===== src/rtl/mux_rr_arbiter.sv =====
// Round-robin arbiter sharing one 3-bit output channel among four requesters.
// Grant tenure is capped at HOLD_MAX cycles; all outputs are registered.
module mux_rr_arbiter #(
  parameter int HOLD_MAX = 4
) (
  input  logic       clk,
  input  logic       rst,
  input  logic [3:0] req,
  input  logic [2:0] w0,
  input  logic [2:0] w1,
  input  logic [2:0] w2,
  input  logic [2:0] w3,
  output logic [2:0] f,
  output logic       valid,
  output logic [3:0] gnt,
  output logic [1:0] sel,
  output logic       busy
);

  localparam int CW = $clog2(HOLD_MAX + 1);

  typedef enum logic {IDLE, GRANT} state_e;

  state_e        state_q, state_d;
  logic [1:0]    ptr_q, ptr_d;
  logic [CW-1:0] cnt_q, cnt_d;
  logic [3:0]    gnt_q, gnt_d;
  logic [1:0]    sel_q, sel_d;
  logic [2:0]    f_q, f_d;
  logic          valid_q, valid_d;

  logic       pickFound;
  logic [1:0] pickIdx;
  logic [1:0] cand;
  logic       keepGrant;

  function automatic logic [2:0] wordOf(input logic [1:0] idx, input logic [2:0] a,
                                        input logic [2:0] b, input logic [2:0] c,
                                        input logic [2:0] d);
    case (idx)
      2'd0:    return a;
      2'd1:    return b;
      2'd2:    return c;
      default: return d;
    endcase
  endfunction

  // Scan ptr+1 .. ptr+4 so the last grantee has the lowest priority.
  always_comb begin
    pickFound = 1'b0;
    pickIdx   = ptr_q;
    cand      = ptr_q;
    for (int i = 1; i <= 4; i++) begin
      cand = ptr_q + 2'(i);
      if (!pickFound && req[cand]) begin
        pickFound = 1'b1;
        pickIdx   = cand;
      end
    end
  end

  always_comb begin
    state_d   = state_q;
    ptr_d     = ptr_q;
    cnt_d     = cnt_q;
    gnt_d     = gnt_q;
    sel_d     = sel_q;
    f_d       = f_q;
    valid_d   = 1'b0;
    keepGrant = (state_q == GRANT) && req[sel_q] && (cnt_q < CW'(HOLD_MAX));

    if (keepGrant) begin
      f_d     = wordOf(sel_q, w0, w1, w2, w3);
      valid_d = 1'b1;
      cnt_d   = cnt_q + CW'(1);
    end else if (pickFound) begin
      // Arbitration point: from IDLE, on release, or on hold expiry.
      state_d = GRANT;
      gnt_d   = 4'b0001 << pickIdx;
      sel_d   = pickIdx;
      f_d     = wordOf(pickIdx, w0, w1, w2, w3);
      valid_d = 1'b1;
      cnt_d   = CW'(1);
      ptr_d   = pickIdx;
    end else begin
      state_d = IDLE;
      gnt_d   = 4'b0000;
      cnt_d   = '0;
    end
  end

  always_ff @(posedge clk) begin
    if (rst) begin
      state_q <= IDLE;
      ptr_q   <= 2'd3;
      cnt_q   <= '0;
      gnt_q   <= 4'b0000;
      sel_q   <= 2'd0;
      f_q     <= 3'b000;
      valid_q <= 1'b0;
    end else begin
      state_q <= state_d;
      ptr_q   <= ptr_d;
      cnt_q   <= cnt_d;
      gnt_q   <= gnt_d;
      sel_q   <= sel_d;
      f_q     <= f_d;
      valid_q <= valid_d;
    end
  end

  assign f     = f_q;
  assign valid = valid_q;
  assign gnt   = gnt_q;
  assign sel   = sel_q;
  assign busy  = |gnt_q;

endmodule


===== config.mk =====
export PLATFORM = ihp-sg13g2
export DESIGN_NAME = mux_rr_arbiter
export DESIGN_NICKNAME = d
export VERILOG_FILES = /design/src/rtl/mux_rr_arbiter.sv
export SDC_FILE = /design/constraint.sdc
export NUM_CORES = 1
export LEC_CHECK = 0
export BUFFER_PORTS_ARGS = -buffer_cell sg13g2_buf_1
export CORE_AREA = 25 25 88 91
export CTS_CLUSTER_DIAMETER = 100
export CTS_CLUSTER_SIZE = 5
export DETAILED_ROUTE_END_ITERATION = 12
export DIE_AREA = 0 0 113 116
export PLACE_DENSITY = 0.77
export SYNTH_ARGS = -nofsm -noshare
export SYNTH_HDL_FRONTEND = slang
export SYNTH_SLANG_ARGS = --single-unit

===== constraint.sdc =====
create_clock -name clk -period 2.1 [get_ports clk]
set_input_delay 0.42 -clock clk [delete_from_list [all_inputs] [get_ports clk]]
set_output_delay 0.42 -clock clk [all_outputs]
set_load 0.05 [all_outputs]

==> impl_results.md, run 1 <==
- Result of the run: complete, no violations
- Kind of launch point of the worst setup path: primary input
- Wirelength per Cell: between 20 and 25 µm
- Worst slack, placed: between 0.4 and 0.5 ns
- Max Freq: slightly below 700 MHz
- Worst path bufs/invs: 1
- Detailed-router iteration count before antenna repair: 4
- Data required time of the critical path: 2.17 ns
- Sum of overflow across all layers after global routing: 0
- Share of cells above drive strength 1: 0.0503
- Crit path time final: around 1.4 ns
- Number of rows in the core area: 17
- Weighted congestion at the end of routability-driven global placement: around 0.55
- Syn Std Cell Area: approximately 1900 µm²
- Clock latency of the later-clocked register in the worst-skew pair: roughly 0.19 ns
- Clock-pin slew on the worst setup and hold paths: about 0.040 ns
- Worst setup margin: between 0.6 and 0.7 ns
- Pwr dens: 369 nW/µm²
- Tap cell count: 0
- Filler-free cell count of the finished design: 159
- Ratio of final minimum period to clock period: 0.684
- Most used flip-flop cell after synthesis: dfrbpq_1
- Tightest hold margin: about 0.31 ns
- Highest signal layer in the routed design: Metal4
- Placed insts: 154
- CP peak stage delay: slightly above 0.3 ns
- Die outline area: 13,100 µm²
- Post-route ant nets: 0
- IO Pins: 29
- Pins over their fanout limit: 0
- Cell count after synthesis: roughly 110
- Total Metal4 wirelength after detailed routing: 181 µm
- Crit path DAT: approximately 1.5 ns
- Sum Neg Setup Slack: 0 ns
- Die height: between 100 and 150 µm
- Family with the most delay on the worst path: compound AO/OA/AOI/OAI gates
- Post-detailed-route via-to-cell ratio: 6.10
- Setup repair after global routing missed its margin: false
- Number of pins exceeding their max-slew limit in the final report: 0
- Number of design rule violations left after detail routing: 0
- Pin count of the biggest net entering global routing: 9
- H-Tree Level Count: 2
- Routed vias: 970
- Max-cap violations: 0
- Count of state elements after synthesis: 16
- Max rail drop VDD: around 2000 µV
- Final Hold Vio Count: 0
- Capturing element type of the critical path: flip-flop
- Slowest cell on the critical path: mux4_1
- Count of different cell masters after synthesis: 29
- Count of final setup violators: 0
- Global-route wire length before repair: 6360 µm
- DRC violation total after the first TritonRoute iteration: between 100 and 150
- Share of synthesized area occupied by flip-flops and latches: 0.415
- Number of hold buffers added after cts: 0
- Utilization after layout: 0.547
- Final clock skew: 0.00753 ns
- Routed Metal2 length: about 2100 µm
- Cells traversed along the worst timing path: buf_1 > nor2b_1 > or3_1 > a22oi_1 > mux4_1 > a21o_1
- Half-perimeter wire length after placement: 3290 µm
- Max transition margin: 0.864
- Avg Synthesized Cell Area: 16.6 µm²
- Layout overhead on the synthesized area: 15.9%
- TritonCTS clock tree: done
- Count of inserted antenna diode cells: 0
- Width of the die: about 110 µm
- Final Net Count: 179
- Sinks on Clock Net: 16
- Setup Buffers After CTS: 0
- Starting utilization of the core area: 0.471
- Hold/Removal Path Class: reg2reg
- Core area: 4010 µm²
- Critical-path maximum fanout: 7
- DRT Wirelength: approximately 4000 µm
- CTS resizes: 0
- Leakage power: about 0.12 µW
- Vias in the first global route: between 900 and 1,000
- Maximum buffer depth of the clock tree: 2
- TritonCTS Buffers: 5
- Total number of yosys warnings: 1
- Clock root buffer: buf_2
- Crit Path Class: in2reg
- Slew at the pin closest to its max-slew limit: roughly 0.34 ns
- Antenna violations before repair: 0
- Overall fraction of global-route tracks in use: 0.0448
- Port Buffers: 28
- Metal3 wirelength from detailed routing: 1650 µm
-- logic make-up (layout without fill, tap and decap cells) --
kind of cell,Yosys count,count (layout),share of synthesized area
simple gates,49,49,0.232
mux,7,7,0.120
xor+xnor,2,2,0.0154
other cells,1,16,0.00384
flops,16,16,0.415
buf+inv,11,41,0.0566
compound gates,28,28,0.157
-- sequential cells by signal (all words and copies together) (netlist names) --
register	flops
sel	2
ptr_q	2
f	3
state_q	1
cnt_q	3
valid	1
gnt	4
-- layer usage --
metal,vias up,global-route usage
Metal1,503,-
Metal2,434,0.117
Metal3,33,0.0663
Metal4,0,0.00105
Metal5,-,0
-- cell type report --
class,instances,area (µm²)
Inverter,4,21.8
Tie cell,16,116
Sequential cell,16,784
Timing Repair Buffer,32,232
Multi-Input combinational cell,86,992
Clock buffer,5,45.4
Fill cell,245,1820
-- power by group --
part | switching, µW | internal (µW) | total (µW)
logic | 132 | 90.2 | 222
registers | 22.5 | 450 | 473
clock network | 66.2 | 47.0 | 113
total | 220 | 587 | 808
-- path summary, 6_finish.rpt --
check	slack, ns	depth (start not counted)	to	start
max	0.66	6	f[2]	req[1]
min	0.31	2	gnt[2]	gnt[2]
max reg2reg	0.77	5	f[2]	ptr_q[0]
min reg2reg	0.31	2	gnt[2]	gnt[2]
-- synthesized netlist by cell type, drive strengths merged, types with 3 or more instances --
cell type,instances,area share
or4,3,0.023
and2,4,0.019
a221oi,4,0.031
inv,4,0.012
mux4,5,0.10
nor3,5,0.032
o21ai,10,0.048
nor2b,4,0.019
a21oi,5,0.024
nor2,14,0.056
a22oi,6,0.034
buf,7,0.045
nand2,11,0.042
dfrbpq,16,0.41
a21o,3,0.020
-- worst register-to-register path: cells and delay by family (launching register included) --
| kind | cells | stage delay [ns] |
|---|---|---|
| AO/OA/AOI/OAI | 2 | 0.39 |
| flip-flops | 1 | 0.25 |
| multiplexers | 1 | 0.31 |
| AND/OR/NAND/NOR | 2 | 0.26 |
-- layout by cell type (no fill, tap or decap) --
cell | Yosys | routed
buf_1 | 2 | 32
dfrbpq_1 | 16 | 16
tiehi | 1 | 16
nor2_1 | 13 | 13
nand2_1 | 11 | 11
o21ai_1 | 10 | 10
a22oi_1 | 6 | 6
mux4_1 | 5 | 5
a21oi_1 | 5 | 5
buf_2 | 2 | 5
nor2b_1 | 4 | 4
and2_1 | 4 | 4
inv_1 | 4 | 4
a221oi_1 | 4 | 4
or4_1 | 3 | 3
a21o_1 | 3 | 3
nor3_1 | 3 | 3
nand2b_1 | 2 | 2
nand3_1 | 2 | 2
nor3_2 | 2 | 2
or2_1 | 2 | 2
mux2_1 | 2 | 2
or3_1 | 1 | 1
nor2_2 | 1 | 1
xor2_1 | 1 | 1
nand4_1 | 1 | 1
xnor2_1 | 1 | 1
-- stage by stage --
stage | cell area, µm² | total power [µW]
floorplan | 2000 | 657
global placement | 2150 | 696
detailed placement | 2150 | 700
CTS | 2190 | 813
global route | 2190 | 846
finish | 2190 | 808
Power figures use the tool's default switching activity.
==> run 2: changes to the inputs <==
==> constraint.sdc (replaced) <==
create_clock -name clk -period 1.4 [get_ports clk]
set_input_delay 0.28 -clock clk [delete_from_list [all_inputs] [get_ports clk]]
set_output_delay 0.28 -clock clk [all_outputs]
set_load 0.05 [all_outputs]
==> impl_results.md, run 2 (synthesized netlist as in run 1, its figures left out) <==
- Clock-pin slew on the worst setup and hold paths: 0.05 ns (about the same)
- Number of hold buffers added after cts: 0 (unchanged)
- Number of pins exceeding their max-slew limit in the final report: 0 (unchanged)
- Number of rows in the core area: 17 (unchanged)
- Die height: 116 µm (unchanged)
- Port Buffers: 28 (unchanged)
- Overall fraction of global-route tracks in use: 0.0485 (+0.00376)
- Setup repair after global routing missed its margin: false
- Critical-path maximum fanout: 7 (unchanged)
- Total Metal4 wirelength after detailed routing: 304 µm (+68%)
- Wirelength per Cell: 25.5 µm (+2.3%)
- Antenna violations before repair: 0 (unchanged)
- Data required time of the critical path: 1.48 ns (-0.69 ns)
- Weighted congestion at the end of routability-driven global placement: 0.543 (-0.80%)
- Vias in the first global route: 1,029 (+8.5%)
- Half-perimeter wire length after placement: 3690 µm (+12%)
- Final Hold Vio Count: 0 (unchanged)
- Leakage power: 0.115 µW (-2.9%)
- DRT Wirelength: 4340 µm (+9.3%)
- Tap cell count: 0 (unchanged)
- Crit path time final: around 1.3 ns
- Number of design rule violations left after detail routing: 0 (unchanged)
- Max transition margin: 0.890 (+0.0259)
- Layout overhead on the synthesized area: 20.2%
- Crit Path Class: reg2reg
- Hold/Removal Path Class: reg2reg
- Placed insts: 162 (+5.2%)
- Pins over their fanout limit: 0 (unchanged)
- Top library cells by usage in the layout, fill and taps aside: buf_1, dfrbpq_1, tiehi
- Starting utilization of the core area: 0.471 (unchanged)
- Detailed-router iteration count before antenna repair: 5 (+1)
- Crit path DAT: 1.33 ns (-0.17 ns)
- Pwr dens: 543 nW/µm² (+47%)
- Capturing element type of the critical path: flip-flop
- Sinks on Clock Net: 16 (unchanged)
- Area of all placed cells without fillers: 2270 µm² (+3.7%)
- Most common library cell in the layout ignoring fill and taps: buf_1
- Share of cells above drive strength 1: 0.0529 (+0.00263)
- Flip-flop count of the largest register, all copies and words added: 4 (unchanged)
- Routed Metal2 length: 2360 µm (+9.9%)
- Pin count of the biggest net entering global routing: 9 (unchanged)
- Clock root buffer: buf_2
- Slew at the pin closest to its max-slew limit: 0.276 ns (-0.0650 ns)
- Core area: 4010 µm² (unchanged)
- Worst slack, placed: 0.0112 ns (-0.469 ns)
- Width of the die: 113 µm (unchanged)
- Routed vias: 1,036 (+6.8%)
- DRC violation total after the first TritonRoute iteration: 60 (-57%)
- Highest signal layer in the routed design: Metal4
- Count of final setup violators: 0 (unchanged)
- Final clock skew: 0.00859 ns (+0.00106 ns)
- IO Pins: 29 (unchanged)
- Max rail drop VDD: 1390 µV (-32%)
- Kind of launch point of the worst setup path: flip-flop
- Final Net Count: 190 (+6.1%)
- Clock latency of the later-clocked register in the worst-skew pair: 0.19 ns (about the same)
- Filler-free cell count of the finished design: 170 (+6.9%)
- Max-cap violations: 0 (unchanged)
- Count of inserted antenna diode cells: 0 (unchanged)
- Area post-placement: 2200 µm² (+2.7%)
- Max Freq: around 790 MHz
- Sum Neg Setup Slack: 0 ns (unchanged)
- TritonCTS Buffers: 5 (unchanged)
- H-Tree Level Count: 2 (unchanged)
- Die outline area: 13,100 µm² (unchanged)
- Global-route wire length before repair: 6830 µm (+7.4%)
- TritonCTS clock tree: done
- Fill cell instance count of the final layout: 239 (-2.4%)
- Ratio of final minimum period to clock period: 0.899
- Worst setup margin: 0.142 ns (-0.522 ns)
- Result of the run: complete, no violations
- Utilization after layout: 0.567 (+0.0204)
- Metal3 wirelength from detailed routing: 1680 µm (+2.2%)
- Maximum buffer depth of the clock tree: 2 (unchanged)
- Post-detailed-route via-to-cell ratio: 6.09 (-0.11%)
- Sum of overflow across all layers after global routing: 0 (unchanged)
- Post-route ant nets: 0 (unchanged)
-- run 2: changes by cell type in the layout (fill, tap and decap cells not counted), sizes merged --
cell  before  now
buf       37   48
-- run 2: worst max-delay path, stage by stage (launching register included) --
cell and delay (ns):
dfrbpq_1 0.27, nand2b_1 0.15, nand3_1 0.09, a22oi_1 0.16, buf_2 0.14, mux4_1 0.23, a21o_1 0.11
-- run 2: metal layers --
layer	up-vias	track usage
Metal1	526	-
Metal2	454	0.128
Metal3	56	0.0689
Metal4	0	0.00316
Metal5	-	0
-- run 2: final cells by class --
class,count,area [µm²],share of cell area
Inverter,4,21.8,0.00958
Sequential cell,16,784,0.345
Tie cell,16,116,0.0511
Timing Repair Buffer,43,314,0.138
Multi-Input combinational cell,86,992,0.437
Clock buffer,5,45.4,0.0200
-- run 2: through the flow --
stage	hold WS [ns]	total power, µW
floorplan	0.292	986
finish	0.321	1230
global route	0.333	1300
detailed placement	0.302	1060
CTS	0.317	1230
global placement	0.298	1050
-- run 2: worst paths after layout --
| path | from | to | slack [ns] | depth (start not counted) |
|---|---|---|---|---|
| min reg2reg | gnt[3] | gnt[3] | 0.32 | 2 |
| max reg2reg | ptr_q[0] | f[2] | 0.14 | 6 |
| min | gnt[3] | gnt[3] | 0.32 | 2 |
| max | ptr_q[0] | f[2] | 0.14 | 6 |
-- run 2: repair_timing --
action | 4_1_cts | 5_1_grt
resized for setup | 0 | 0
hold endpoints to repair | 0 | 0
endpoints found under the setup margin | 0 | 4
setup buffers | 0 | 3
-- run 2: report_power, final --
part           switching (µW)  internal [µW]
Sequential               30.7            675
Combinational             213            147
Clock                    98.0           70.5
